<file path="src/rtl/dro_pulse_sequencer_if.sv">
// Command handshake between control logic and dro_pulse_sequencer.
//   cmd_valid : command offered by the master
//   cmd_ready : sequencer FIFO not full (registered occupancy only)
//   cmd_op    : 00 NOP, 01 WRITE1, 10 READ, 11 WRITE1_READ
interface dro_pulse_sequencer_if;
  logic       cmd_valid;
  logic       cmd_ready;
  logic [1:0] cmd_op;

  modport master (output cmd_valid, output cmd_op, input cmd_ready);
  modport slave  (input cmd_valid, input cmd_op, output cmd_ready);
endinterface

</file>
<file path="src/rtl/dro_pulse_sequencer.sv">
// Clocked driver for a basic_dro cell. Queued WRITE1/READ commands become
// toggle-coded edges on set/reset, with a minimum gap between edges on
// opposite lines so the cell's hold windows are respected.
// Ports:
//   clk, rst    : clock, asynchronous active-high reset
//   cmd         : command handshake (slave side of dro_pulse_sequencer_if)
//   set, reset  : toggle-coded lines to the DRO
//   busy        : FIFO non-empty or FSM not idle
//   issued_cnt  : wrapping count of all edges issued
//   dro_out     : DRO output, used only by the shadow checker
//   mismatch    : sticky shadow-check error
// Optional: define DRO_SHADOW_CHECK_EN to build the shadow DRO checker;
// otherwise dro_out is ignored and mismatch is tied low.
module dro_pulse_sequencer #(
  parameter int unsigned GAP_CYCLES = 3,
  parameter int unsigned QDEPTH     = 4
) (
  input  logic                        clk,
  input  logic                        rst,
  dro_pulse_sequencer_if.slave        cmd,
  output logic                        set,
  output logic                        reset,
  output logic                        busy,
  output logic [15:0]                 issued_cnt,
  input  logic                        dro_out,
  output logic                        mismatch
);

  typedef enum logic [1:0] {StIdle, StExecSet, StExecRd} state_e;

  localparam int unsigned PtrW   = $clog2(QDEPTH);
  localparam logic [PtrW:0] Depth = (PtrW+1)'(QDEPTH);
  localparam logic [3:0] GapMax  = 4'(GAP_CYCLES);
  // Gap counter is compared before it increments on this edge.
  localparam logic [3:0] GapOk   = 4'(GAP_CYCLES - 1);

  // Command FIFO
  logic [1:0]    mem_q [QDEPTH];
  logic [PtrW:0] wr_ptr_q, wr_ptr_d, rd_ptr_q, rd_ptr_d;
  logic          full, empty, push, pop;
  logic [1:0]    head;

  assign full          = (wr_ptr_q - rd_ptr_q) == Depth;
  assign empty         = wr_ptr_q == rd_ptr_q;
  assign cmd.cmd_ready = !full;
  assign push          = cmd.cmd_valid && !full;
  assign head          = mem_q[rd_ptr_q[PtrW-1:0]];

  always_ff @(posedge clk) begin
    if (push) mem_q[wr_ptr_q[PtrW-1:0]] <= cmd.cmd_op;
  end

  // Sequencer state
  state_e      state_q, state_d;
  logic [1:0]  cur_op_q, cur_op_d;
  logic        set_q, set_d, reset_q, reset_d;
  logic        has_last_q, has_last_d;  // cleared means no edge since reset
  logic        last_rd_q, last_rd_d;
  logic [3:0]  gap_q, gap_d;
  logic [15:0] cnt_q, cnt_d;
  logic        set_ok, rd_ok, set_edge, rd_edge;

  assign set_ok = !has_last_q || !last_rd_q || (gap_q >= GapOk);
  assign rd_ok  = !has_last_q ||  last_rd_q || (gap_q >= GapOk);

  always_comb begin
    state_d    = state_q;
    cur_op_d   = cur_op_q;
    set_d      = set_q;
    reset_d    = reset_q;
    has_last_d = has_last_q;
    last_rd_d  = last_rd_q;
    gap_d      = (gap_q == GapMax) ? gap_q : gap_q + 4'd1;
    set_edge   = 1'b0;
    rd_edge    = 1'b0;
    pop        = 1'b0;
    unique case (state_q)
      StIdle: begin
        if (!empty) begin
          pop      = 1'b1;
          cur_op_d = head;
          if (head[0])      state_d = StExecSet;
          else if (head[1]) state_d = StExecRd;
        end
      end
      StExecSet: begin
        if (set_ok) begin
          set_edge   = 1'b1;
          set_d      = !set_q;
          has_last_d = 1'b1;
          last_rd_d  = 1'b0;
          gap_d      = 4'd0;
          state_d    = cur_op_q[1] ? StExecRd : StIdle;
        end
      end
      StExecRd: begin
        if (rd_ok) begin
          rd_edge    = 1'b1;
          reset_d    = !reset_q;
          has_last_d = 1'b1;
          last_rd_d  = 1'b1;
          gap_d      = 4'd0;
          state_d    = StIdle;
        end
      end
      default: state_d = StIdle;
    endcase
    wr_ptr_d = push ? wr_ptr_q + 1'b1 : wr_ptr_q;
    rd_ptr_d = pop  ? rd_ptr_q + 1'b1 : rd_ptr_q;
    cnt_d    = (set_edge || rd_edge) ? cnt_q + 16'd1 : cnt_q;
  end

  always_ff @(posedge clk or posedge rst) begin
    if (rst) begin
      state_q    <= StIdle;
      cur_op_q   <= 2'b00;
      set_q      <= 1'b0;
      reset_q    <= 1'b0;
      has_last_q <= 1'b0;
      last_rd_q  <= 1'b0;
      gap_q      <= 4'd0;
      cnt_q      <= 16'd0;
      wr_ptr_q   <= '0;
      rd_ptr_q   <= '0;
    end else begin
      state_q    <= state_d;
      cur_op_q   <= cur_op_d;
      set_q      <= set_d;
      reset_q    <= reset_d;
      has_last_q <= has_last_d;
      last_rd_q  <= last_rd_d;
      gap_q      <= gap_d;
      cnt_q      <= cnt_d;
      wr_ptr_q   <= wr_ptr_d;
      rd_ptr_q   <= rd_ptr_d;
    end
  end

  assign set        = set_q;
  assign reset      = reset_q;
  assign issued_cnt = cnt_q;
  assign busy       = !empty || (state_q != StIdle);

`ifdef DRO_SHADOW_CHECK_EN
  // Shadow DRO: once written it stays set, and every read flips its output.
  logic       shadow_q, shadow_d, exp_out_q, exp_out_d;
  logic       sync1_q, sync2_q, mismatch_q, mismatch_d;
  logic [2:0] quiet_q, quiet_d;  // cycles since last reset edge, saturating at 4

  always_comb begin
    shadow_d   = shadow_q | set_edge;
    exp_out_d  = exp_out_q ^ (rd_edge & shadow_q);
    quiet_d    = rd_edge ? 3'd0 : ((quiet_q == 3'd4) ? quiet_q : quiet_q + 3'd1);
    mismatch_d = mismatch_q | ((quiet_q == 3'd4) && (sync2_q != exp_out_q));
  end

  always_ff @(posedge clk or posedge rst) begin
    if (rst) begin
      shadow_q   <= 1'b0;
      exp_out_q  <= 1'b0;
      sync1_q    <= 1'b0;
      sync2_q    <= 1'b0;
      quiet_q    <= 3'd4;
      mismatch_q <= 1'b0;
    end else begin
      shadow_q   <= shadow_d;
      exp_out_q  <= exp_out_d;
      sync1_q    <= dro_out;
      sync2_q    <= sync1_q;
      quiet_q    <= quiet_d;
      mismatch_q <= mismatch_d;
    end
  end

  assign mismatch = mismatch_q;
`else
  logic unused_dro_out;
  assign unused_dro_out = dro_out;
  assign mismatch       = 1'b0;
`endif

endmodule

</file>
<file path="src/flat_wrapper.sv">
// flat-port wrapper written by rule: the top's interface ports become plain ports
module dro_pulse_sequencer_flat 
#(
  parameter int unsigned GAP_CYCLES = 3,
  parameter int unsigned QDEPTH     = 4
)
  (clk, rst, set, reset, busy, issued_cnt, dro_out, mismatch, cmd_cmd_valid, cmd_cmd_op, cmd_cmd_ready);
  dro_pulse_sequencer_if cmd_i ();
  input  logic clk;
  input  logic rst;
  output logic set;
  output logic reset;
  output logic busy;
  output logic [15:0] issued_cnt;
  input  logic dro_out;
  output logic mismatch;
  input wire logic [$bits(cmd_i.cmd_valid)-1:0] cmd_cmd_valid;
  input wire logic [$bits(cmd_i.cmd_op)-1:0] cmd_cmd_op;
  output wire logic [$bits(cmd_i.cmd_ready)-1:0] cmd_cmd_ready;
  assign cmd_i.cmd_valid = cmd_cmd_valid;
  assign cmd_i.cmd_op = cmd_cmd_op;
  assign cmd_cmd_ready = cmd_i.cmd_ready;
  dro_pulse_sequencer #(.GAP_CYCLES(GAP_CYCLES), .QDEPTH(QDEPTH)) u_core (.clk(clk), .rst(rst), .cmd(cmd_i), .set(set), .reset(reset), .busy(busy), .issued_cnt(issued_cnt), .dro_out(dro_out), .mismatch(mismatch));
endmodule
</file>
<file path="config.mk">
export PLATFORM = ihp-sg13g2
export DESIGN_NAME = dro_pulse_sequencer_flat
export DESIGN_NICKNAME = d
export VERILOG_FILES = /design/src/rtl/dro_pulse_sequencer_if.sv /design/src/rtl/dro_pulse_sequencer.sv /design/src/flat_wrapper.sv
export SDC_FILE = /design/constraint.sdc
export NUM_CORES = 1
export LEC_CHECK = 0
export ABC_AREA = 1
export BUFFER_PORTS_ARGS = -buffer_cell sg13g2_buf_2
export CAP_MARGIN = 10
export CORE_ASPECT_RATIO = 0.9
export CORE_MARGIN = 20
export CORE_UTILIZATION = 57
export CTS_CLUSTER_DIAMETER = 150
export DETAILED_ROUTE_END_ITERATION = 10
export PLACE_DENSITY = 0.81
export SYNTH_ARGS = -nofsm -noshare
export SYNTH_HDL_FRONTEND = slang
export SYNTH_SLANG_ARGS = --single-unit
</file>
<file path="constraint.sdc">
create_clock -name clk -period 1.3 [get_ports clk]
set_input_delay 0.065 -clock clk [delete_from_list [all_inputs] [get_ports clk]]
set_output_delay 0.065 -clock clk [all_outputs]
set_load 0.01 [all_outputs]
</file>
==> flow_summary_export.csv, run 1 <==
group,metric,value,unit
outcome,outcome,"completed",
final_layout,finish.utilization,68.0,%
sta,grt_setup_unrepaired,"false",
final_layout,nNetsFinal,266,
floorplan,taps,0,
routing,drt-total-wl,5140,µm
synth,synth_seq_cells,41,
sta,max_freq,913,MHz
synth,syn-cell-area,0.00357,mm²
clocking,cts-resized-gates,0,
final_layout,layout.cells.non_filler,265,
clocking,clk_pin_slew_worst_paths,40,ps
sta,setup_failing_eps_final,0,
worst_setup_path,startpoint_type,"flip-flop",
run,drv.max_cap_violation_count,0,
worst_setup_path,critical-path-slowest-cell,"dfrbpq_1",
floorplan,floorplan.initialDensity,59.8,%
routing,routed_wire_length_per_instance,19.4,µm
sta,relSlewSlack,89.1,%
power_and_ir_drop,power_frac_seq,59.8,%
synth,synth_sequential_area_ratio,56.3,%
power_and_ir_drop,worst_ir_drop_vdd,7.61,mV
sta,slew_viol_final,0,
synth,synthFlopType,"dfrbpq_1",
sta,min_period,1090,ps
worst_setup_path,critical-path-max-stage-delay,250,ps
floorplan,core.rowCount,19,
final_layout,area_growth_syn_to_layout,13.7,%
final_layout,post_route_cells_drive_above_1_share,18.9,%
clocking,cts_tree,"done",
routing,antenna_left,0,
routing,drt_iter0_markers,69,
worst_setup_path,critical-path-top-delay-family,"simple AND/OR/NAND/NOR gates",
worst_setup_path,critical_path.cell_chain,"nand2_1, nor2_2, nand2_2, nor2_2, nand4_1, xnor2_1",
clocking,htreeDepth,3,
sta,number_of_hold_violations_in_the_final_report,0,
synth,yosys_warnings,1,
synth,yosys-top-cells-count,"dfrbpq_1 (41), nand2_1 (27), inv_1 (26)",
clocking,cts.root.buffer_cell,"buf_4",
worst_setup_path,worstPathMaxFanout,6,
worst_setup_path,critical_path_required,1410,ps
grt,first_global_vias,1470,
worst_setup_path,critPathArrivalTime,1200,ps
power_and_ir_drop,p_comb_share,27.1,%
floorplan,design.die.area,0.0142,mm²
clocking,cts-buffers-inserted,9,
floorplan,die-width,123,µm
final_layout,multi_input_area,0.00136,mm²
place,dpl.cell_count,248,
sta,timing_worst_slew_pin_value,272,ps
worst_setup_path,worst_setup_path_type,"flip-flop to flip-flop",
clocking,max-clock-path-buffers,2,
grt,grtUsageTotal,5.40,%
sta,drv_fanout,0,
synth,synth.most_common_cell,"dfrbpq_1",
place,dp_hpwl,4030,µm
floorplan,die_h,115,µm
sta,clock-skew-final,3.39,ps
clocking,cts_sinks,41,
synth,post-synth-top-area-fraction,56.3,%
power_and_ir_drop,power.share.switching,27.4,%
final_layout,ff_latch_area,0.00201,mm²
power_and_ir_drop,switchingPower,0.00116,W
grt,globalRoute.totalOverflow,0,
synth,synth_area_leaders,"dfrbpq_1 (56%), xnor2_1 (7.3%), nand2_1 (5.5%)",
synth,avgSynthCellArea,17.0,µm²
routing,drc_errors_left,0,
synth,synth_area_leader_cell,"dfrbpq_1",
hold_path,worstHoldPathType,"input port to flip-flop",
place,routabilityCongestion,0.497,
power_and_ir_drop,p_int,0.00308,W
synth,synth.distinct_cells,26,
power_and_ir_drop,clock_power_share,13.0,%
floorplan,io-pin-count,27,
routing,drt_first_pass_iters,4,
grt,grt_first_pass_wirelength,8360,µm
floorplan,core-area,0.00596,mm²
routing,detailroute.via_count,1405,
synth,post_synth_inst_count,210,
sta,period_utilization,84.2,%
place,port-buffer-count,24,
power_and_ir_drop,total_leakage_power,138,nW
sta,tns,0,ps
clocking,clkLatencyLatePin,230,ps
worst_setup_path,critical_path.n_buffers_inverters,0,
worst_setup_path,end_kind,"flip-flop",
routing,drt-vias-per-instance,5.30,
power_and_ir_drop,power_per_cell_area,1050,mW/mm²
final_layout,nFillCells,303,
grt,antenna_found_initial,0,
grt,grt_max_degree,9,
final_layout,n_antenna_cell,0,
worst_setup_path,timing.critical_path.mode_cell,"nor2_2",
[cell usage in the layout (no fill, tap or decap), types with 2 or more instances in the layout]
cell / count
nand2b_1: 2
nand4_1: 5
and3_1: 3
o21ai_1: 9
buf_1: 9
buf_4: 9
nor2_2: 7
dfrbpq_1: 41
nor2_1: 14
nor2b_2: 2
nand2_1: 27
inv_1: 33
xnor2_1: 18
tiehi: 8
nor3_1: 8
xor2_1: 5
nor2b_1: 2
a21oi_1: 10
nand2_2: 6
buf_2: 24
nand3_1: 16
[path summary, 6_finish.rpt]
path	from	to	cells after the start	slack, ps
setup / recovery	u_core.issued_cnt[0]$_DFFE_PP0P_	u_core.issued_cnt[15]$_DFFE_PP0P_	6	210
max in group asynchronous	rst	u_core.gap_q[2]$_DFF_PP0_	4	760
min in group asynchronous	rst	u_core.issued_cnt[8]$_DFFE_PP0P_	2	90
hold / removal	cmd_cmd_valid	u_core.wr_ptr_q[0]$_DFFE_PP0P_	3	50
hold reg to reg	u_core.set$_DFFE_PP0P_	u_core.set$_DFFE_PP0P_	1	280
setup reg to reg	u_core.issued_cnt[0]$_DFFE_PP0P_	u_core.issued_cnt[15]$_DFFE_PP0P_	6	210
[area by class of cell]
cell class                      count  share of cell area (%)
Tie cell                            9                    1.61
Timing Repair Buffer               34                    7.38
Sequential cell                    41                    49.5
Inverter                           27                    3.76
Clock buffer                        9                    3.22
Clock inverter                      7                   0.940
Multi-Input combinational cell    138                    33.6
[power by group through the flow]
stage	clock network (W)	registers, W	logic (W)
after global placement	0	0.00255	0.00111
after floorplan	0	0.00253	0.000857
final	0.000553	0.00253	0.00115
after global routing	0.000624	0.00257	0.00130
after detailed placement	0	0.00256	0.00116
after CTS	0.000571	0.00254	0.00117
[metrics by stage]
step                power [W]  hold slack (ps)  setup slack (ps)  cell area, µm²
finish                0.00424             46.3               205            4060
global route          0.00450             27.4              70.6            4060
CTS                   0.00428             35.1               174            4060
detailed placement    0.00372              245               207            3870
global placement      0.00366              237               240            3870
floorplan             0.00339              164               332            3620
[per-layer routing]
layer	track usage [%]	vias to the layer above	wire [µm]
Metal3	8.32	20	2080
Metal1	-	803	-
Metal2	14.2	582	2950
Metal5	0	-	0
Metal4	0	0	118
[state kept, by name, indices dropped and copies added (netlist names)]
register,count
u_core.set,1
u_core.has_last_q,1
u_core.reset,1
u_core.state_q,2
u_core.wr_ptr_q,3
u_core.gap_q,4
u_core.last_rd_q,1
u_core.cur_op_q,1
u_core.issued_cnt,16
u_core.mem_q,8
u_core.rd_ptr_q,3
[worst reg2reg max path, stage by stage, from the launching register on]
cell and delay (ps):
dfrbpq_1 250, nand2_1 90, nor2_2 120, nand2_2 80, nor2_2 120, nand4_1 190
xnor2_1 130
[timing repair]
action / in CTS / in global routing
setup buffers: 0 / 0
endpoints found under the hold margin: 1 / 0
hold buffers: 1 / 0
[kinds of logic after synthesis]
logic type	count (synthesis)	share of synthesized area, %
xor+xnor	23	9.36
simple gates	94	23.2
compound gates	21	5.54
flops	41	56.3
other cells	2	0.407
buf+inv	29	5.14
Power figures use the tool's default switching activity.
==> inputs of run 2 (changes only) <==
Settings changed: CORE_UTILIZATION 57 to 51, PLACE_DENSITY 0.81 to 0.77.
Clock period 1.3 ns to 1 ns, I/O delays scaled along.
==> run 2 against run 1 <==
The flow now finishes with violations (setup timing). Clock-buffer cell count stayed put. Total power up 45%. Clock power rose by 35%. Sequential cell count unchanged. Hold slack better by 21 ps. Die area is 7.7% higher. Critical endpoint unchanged. Largest power group unchanged. Highest routed layer unchanged.
==> flow_summary_export.csv, run 2 (synthesis results as in run 1) <==
group,metric,value,unit
hold_path,hold-path-cell-count,3,
hold_path,worstHoldStart,"cmd_cmd_op[1]",
hold_path,hold_path_end,"u_core.mem_q[2][1]$_DFFE_PP_",
sta,grt_setup_unrepaired,"true",
sta,relSlewSlack,90.9,%
power_and_ir_drop,power_per_cell_area,1350,mW/mm²
routing,wl_metal4,108,µm
routing,drt-total-wl,6070,µm
worst_setup_path,timing.critical_path.mode_cell,"nand2_2",
worst_setup_path,critical_path.cell_chain,"nor2b_2, nand2_2, nand2_2, buf_1, nand4_1, xnor2_1",
sta,drv_fanout,0,
final_layout,area_growth_syn_to_layout,27.4,%
worst_setup_path,worstReg2RegEnd,"u_core.issued_cnt[15]$_DFFE_PP0P_",
final_layout,nNetsFinal,315,
sta,clock-skew-final,3.64,ps
final_layout,n_antenna_cell,0,
worst_setup_path,critical-path-slowest-cell,"dfrbpq_1",
power_and_ir_drop,p_comb_share,35.7,%
sta,slew_viol_final,0,
routing,routedLengthmetal2,3470,µm
routing,routed_wire_length_per_instance,19.3,µm
outcome,outcome,"finished with violations",
place,routabilityCongestion,0.486,
worst_setup_path,end_kind,"flip-flop",
grt,antenna_found_initial,0,
routing,antenna_left,0,
final_layout,multi_input_area,0.00144,mm²
worst_setup_path,r2r.worst_path.cells,6,
worst_setup_path,critical-path-max-stage-delay,220,ps
power_and_ir_drop,power.share.switching,28.9,%
floorplan,floorplan.initialDensity,53.7,%
routing,detailroute.via_count,1627,
power_and_ir_drop,total_leakage_power,156,nW
final_layout,layout_commonest_cell,"buf_1",
worst_setup_path,reg2reg_slack,-30,ps
floorplan,core.rowCount,20,
power_and_ir_drop,power,0.00615,W
clocking,clkLatencyLatePin,230,ps
clocking,cts_sinks,41,
grt,grtUsageTotal,5.66,%
routing,drt-vias-per-instance,5.18,
worst_setup_path,timing.rr.start,"u_core.state_q[0]$_DFFE_PP0P_",
floorplan,taps,0,
routing,drt_first_pass_iters,4,
sta,number_of_hold_violations_in_the_final_report,0,
clocking,cts.root.buffer_cell,"buf_4",
sta,final_worst_path_setup_slack,-26.2,ps
power_and_ir_drop,power_frac_seq,52.2,%
final_layout,mostFrequentLayoutCells,"buf_1 (50), dfrbpq_1 (37), inv_1 (30), buf_2 (30), nand2_1 (21)",
worst_setup_path,critPathArrivalTime,1130,ps
clocking,cts_tree,"done",
power_and_ir_drop,worst_ir_drop_vdd,10.7,mV
clocking,cts-buffers-inserted,9,
final_layout,ff_latch_area,0.00202,mm²
floorplan,io-pin-count,27,
grt,grt_first_pass_wirelength,9580,µm
routing,drt_iter0_markers,85,
sta,timing_worst_slew_pin_value,228,ps
grt,grt_max_degree,9,
floorplan,die-width,128,µm
clocking,htreeDepth,3,
clocking,clk_pin_slew_worst_paths,50,ps
worst_setup_path,critical_path_required,1110,ps
final_layout,number_of_flip_flops_under_the_largest_register_name,16,
place,dp_hpwl,4370,µm
worst_setup_path,critical_path.n_buffers_inverters,1,
sta,max_freq,974,MHz
place,placedInstanceArea,0.00404,mm²
final_layout,finish.utilization,68.4,%
power_and_ir_drop,switchingPower,0.00178,W
place,port-buffer-count,24,
floorplan,core-area,0.00664,mm²
clocking,max-clock-path-buffers,2,
worst_setup_path,startpoint_type,"flip-flop",
routing,drc_errors_left,0,
hold_path,worstHoldPathType,"input port to flip-flop",
routing,detailroute.wirelength.metal3,2500,µm
worst_setup_path,critical-path-top-delay-family,"simple AND/OR/NAND/NOR gates",
final_layout,layout.cell_area.non_filler,0.00455,mm²
final_layout,post_route_cells_drive_above_1_share,25.8,%
floorplan,die_h,119,µm
run,drv.max_cap_violation_count,0,
power_and_ir_drop,p_int,0.00437,W
grt,first_global_vias,1663,
grt,globalRoute.totalOverflow,0,
floorplan,design.die.area,0.0153,mm²
worst_setup_path,worst_setup_path_type,"flip-flop to flip-flop",
worst_setup_path,crit_start,"u_core.state_q[0]$_DFFE_PP0P_",
sta,setup_failing_eps_final,10,
worst_setup_path,critical_path_depth,6,
worst_setup_path,worstPathMaxFanout,6,
power_and_ir_drop,clock_power_share,12.1,%
outcome,violations,"setup timing",
sta,period_utilization,103,%
sta,min_period,1030,ps
final_layout,nFillCells,320,
-- run 2: cell count changes in the layout (fill, tap and decap cells not counted), moves of 4 or more --
cell,before,now
buf_1,9,50
buf_2,24,30
dfrbpq_1,41,37
dfrbpq_2,0,4
nand2_1,27,21
nand2_2,6,12
nor2_1,14,10
nor2_2,7,11
nor3_1,8,3
nor3_2,0,5
-- run 2: power by group through the flow --
| stage | Sequential (W) | Combinational, W | Clock (W) |
|---|---|---|---|
| after detailed placement | 0.00322 | 0.00179 | 0 |
| after CTS | 0.00320 | 0.00198 | 0.000751 |
| after floorplan | 0.00329 | 0.00111 | 0 |
| after global routing | 0.00325 | 0.00244 | 0.000830 |
| after global placement | 0.00321 | 0.00172 | 0 |
| final | 0.00321 | 0.00220 | 0.000744 |
-- run 2: repair_timing --
item                       CTS  global route
gates resized for setup      5            23
hold endpoints to repair     1             0
setup buffers               19            14
setup endpoints to repair    9            34
pin swaps                    4            15
hold buffers                 1             0
-- run 2: final cells by class --
type	count	share of cell area, %
multi-input cells	138	31.7
flip-flops and latches	41	44.4
repair buffers	83	15.4
clock buffers	9	2.87
inverters	27	3.47
clock inverters	7	0.838
tie cells	9	1.44
-- run 2: per-layer routing --
layer / part of all wire (%) / track usage (%) / vias to the layer above
Metal5: 0 / 0 / -
Metal4: 1.8 / 0 / 0
Metal3: 41 / 8.76 / 28
Metal2: 57 / 14.6 / 700
Metal1: - / - / 899
-- run 2: how the worst max path moves through the flow --
stage,to
after floorplan,u_core.issued_cnt[15]$_DFFE_PP0P_
final,u_core.issued_cnt[15]$_DFFE_PP0P_
after detailed placement,u_core.issued_cnt[4]$_DFFE_PP0P_
after global placement,u_core.issued_cnt[5]$_DFFE_PP0P_
after CTS,u_core.issued_cnt[15]$_DFFE_PP0P_
after global routing,u_core.issued_cnt[15]$_DFFE_PP0P_
-- run 2: per-stage QoR --
stage	setup WS, ps	setup TNS, ps	hold slack (ps)	instances
3_5_place_dp	-21.2	-49.7	229	269
5_1_grt	-108	-1960	55.7	314
6_report	-26.2	-113	66.9	314
3_3_place_gp	25.9	0	229	269
4_1_cts	-11.2	-20.7	24.8	305
2_1_floorplan	32.4	0	149	217
-- run 2: worst register-to-register path, delay by kind of cell, from the launching register on --
family,cells,stage delay [ps]
and+or+nand+nor,4,480
DFF,1,220
xor gates and xnor gates,1,130
buffers and inverters,1,90
==> inputs of run 3 (changes only) <==
Settings changed: HOLD_SLACK_MARGIN set to 0.05, SKIP_LAST_GASP set to 1.
==> run 3 against run 2 <==
The run still ends with setup timing unresolved. Utilization is 0.33 points higher. Maximum frequency decreased by 0.38%. Clock power about the same. Largest cell class unchanged. Total power increased by 0.43%. Sequential cell count did not move.
==> flow_summary_export.csv, run 3 (synthesis results as in run 1) <==
group,metric,value,unit
sta,grt_setup_unrepaired,"true",
place,port-buffer-count,24,
sta,min_period,1030,ps
floorplan,io-pin-count,27,
final_layout,area_growth_syn_to_layout,28.0,%
worst_setup_path,worstReg2RegEnd,"u_core.issued_cnt[2]$_DFFE_PP0P_",
sta,timing_worst_slew_pin_value,228,ps
sta,relSlewSlack,90.9,%
worst_setup_path,critPathArrivalTime,1130,ps
final_layout,finish.utilization,68.8,%
floorplan,die_h,119,µm
grt,globalRoute.totalOverflow,0,
sta,tns,-151,ps
place,placedInstanceArea,0.00404,mm²
worst_setup_path,timing.rr.start,"u_core.has_last_q$_DFFE_PP0P_",
clocking,cts_tree,"done",
routing,drt_first_pass_iters,4,
outcome,violations,"setup timing",
floorplan,taps,0,
worst_setup_path,worstPathMaxFanout,6,
worst_setup_path,worst_setup_path_type,"flip-flop to flip-flop",
final_layout,multi_input_area,0.00144,mm²
grt,grt_first_pass_wirelength,9600,µm
floorplan,die-width,128,µm
routing,drt_iter0_markers,89,
worst_setup_path,end_kind,"flip-flop",
sta,setup_failing_eps_final,11,
routing,drt-total-wl,6130,µm
routing,drc_errors_left,0,
final_layout,layout_commonest_cell,"buf_1",
final_layout,number_of_flip_flops_under_the_largest_register_name,16,
final_layout,post_route_cells_drive_above_1_share,26.3,%
floorplan,core.rowCount,20,
routing,antenna_left,0,
routing,drt-vias-per-instance,5.21,
place,dp_hpwl,4370,µm
hold_path,worstHoldPathType,"input port to flip-flop",
sta,fin_worst_hold_slack,68.7,ps
final_layout,nFillCells,321,
clocking,cts.root.buffer_cell,"buf_4",
sta,max_freq,971,MHz
routing,detailroute.via_count,1642,
final_layout,mostFrequentLayoutCells,"buf_1 (49), dfrbpq_1 (37), buf_2 (31)",
final_layout,nNetsFinal,316,
sta,period_utilization,103,%
final_layout,ff_latch_area,0.00202,mm²
sta,final_worst_path_setup_slack,-30.2,ps
worst_setup_path,startpoint_type,"flip-flop",
place,routabilityCongestion,0.486,
worst_setup_path,crit_path_end,"u_core.issued_cnt[2]$_DFFE_PP0P_",
grt,grtUsageTotal,5.66,%
worst_setup_path,reg2reg_slack,-30,ps
sta,number_of_hold_violations_in_the_final_report,0,
sta,drv_fanout,0,
routing,routed_wire_length_per_instance,19.5,µm
clocking,cts-buffers-inserted,9,
final_layout,n_antenna_cell,0,
sta,clock-skew-final,3.78,ps
grt,antenna_found_initial,0,
floorplan,design.die.area,0.0153,mm²
clocking,max-clock-path-buffers,2,
floorplan,core-area,0.00664,mm²
grt,grt_max_degree,9,
grt,first_global_vias,1665,
power_and_ir_drop,worst_ir_drop_vdd,10.6,mV
power_and_ir_drop,power_per_cell_area,1350,mW/mm²
place,dp_worst_setup_slack,-21.2,ps
floorplan,floorplan.initialDensity,53.7,%
clocking,htreeDepth,3,
final_layout,layout.cell_area.non_filler,0.00457,mm²
power_and_ir_drop,total_leakage_power,155,nW
clocking,cts_sinks,41,
worst_setup_path,crit_start,"u_core.has_last_q$_DFFE_PP0P_",
clocking,clkLatencyLatePin,230,ps
outcome,outcome,"finished with violations",
worst_setup_path,r2r.worst_path.cells,9,
worst_setup_path,critical_path_required,1100,ps
clocking,clk_pin_slew_worst_paths,50,ps
sta,slew_viol_final,0,
run,drv.max_cap_violation_count,0,
-- run 3: cell count changes in the layout (fill, tap and decap cells not counted) --
cell,before,now
nand2_2,12,13
buf_1,50,49
dlygate4sd3_1,1,2
nand2_1,21,20
buf_2,30,31
-- run 3: worst max-delay path, cell delays in order, from the launching register on --
cell and delay, ps:
dfrbpq_1 180, inv_2 40, nor2_2 60, buf_1 80
nand3_1 80, nand2_2 50, nand2_2 130, buf_2 130
nand3_1 60, xnor2_1 90
-- run 3: area by class of cell --
class | count | share of cell area (%)
sequential | 41 | 44.1
multi-input combinational | 138 | 31.6
timing repair buffer | 84 | 15.7
inverter | 27 | 3.46
clock buffer | 9 | 2.86
tie | 9 | 1.43
clock inverter | 7 | 0.834
-- run 3: routing by layer --
metal | global-route usage (%) | wire length, µm
Metal5 | 0 | 0
Metal3 | 8.73 | 2540
Metal4 | 0 | 58
Metal2 | 14.6 | 3540
-- run 3: timing repair --
action / CTS / global route
gates resized for setup: 4 / 26
pin swaps: 3 / 15
endpoints found under the setup margin: 9 / 34
setup buffers: 19 / 14
hold endpoints to repair: 5 / 0
hold buffers: 2 / 0
-- run 3: where the power goes --
group          switching (W)  internal, W
Combinational        0.00120      0.00102
Sequential          0.000201      0.00301
Clock               0.000394     0.000352
Total                0.00179      0.00438
-- run 3: worst min-delay path by stage --
stage | startpoint | endpoint | slack, ps | cells after the start
after global routing | cmd_cmd_op[1] | u_core.mem_q[2][1]$_DFFE_PP_ | 60 | 3
after detailed placement | cmd_cmd_op[0] | u_core.mem_q[2][0]$_DFFE_PP_ | 230 | 3
after global placement | cmd_cmd_op[0] | u_core.mem_q[2][0]$_DFFE_PP_ | 230 | 3
after CTS | cmd_cmd_op[1] | u_core.mem_q[2][1]$_DFFE_PP_ | 50 | 3
final | cmd_cmd_op[1] | u_core.mem_q[2][1]$_DFFE_PP_ | 70 | 3
after floorplan | cmd_cmd_op[0] | u_core.mem_q[2][0]$_DFFE_PP_ | 150 | 2
-- run 3: stage by stage --
| step | total power (W) | cells |
|---|---|---|
| 2_1_floorplan | 0.00440 | 217 |
| 3_3_place_gp | 0.00493 | 269 |
| 3_5_place_dp | 0.00501 | 269 |
| 4_1_cts | 0.00592 | 306 |
| 5_1_grt | 0.00654 | 315 |
| 6_report | 0.00618 | 315 |
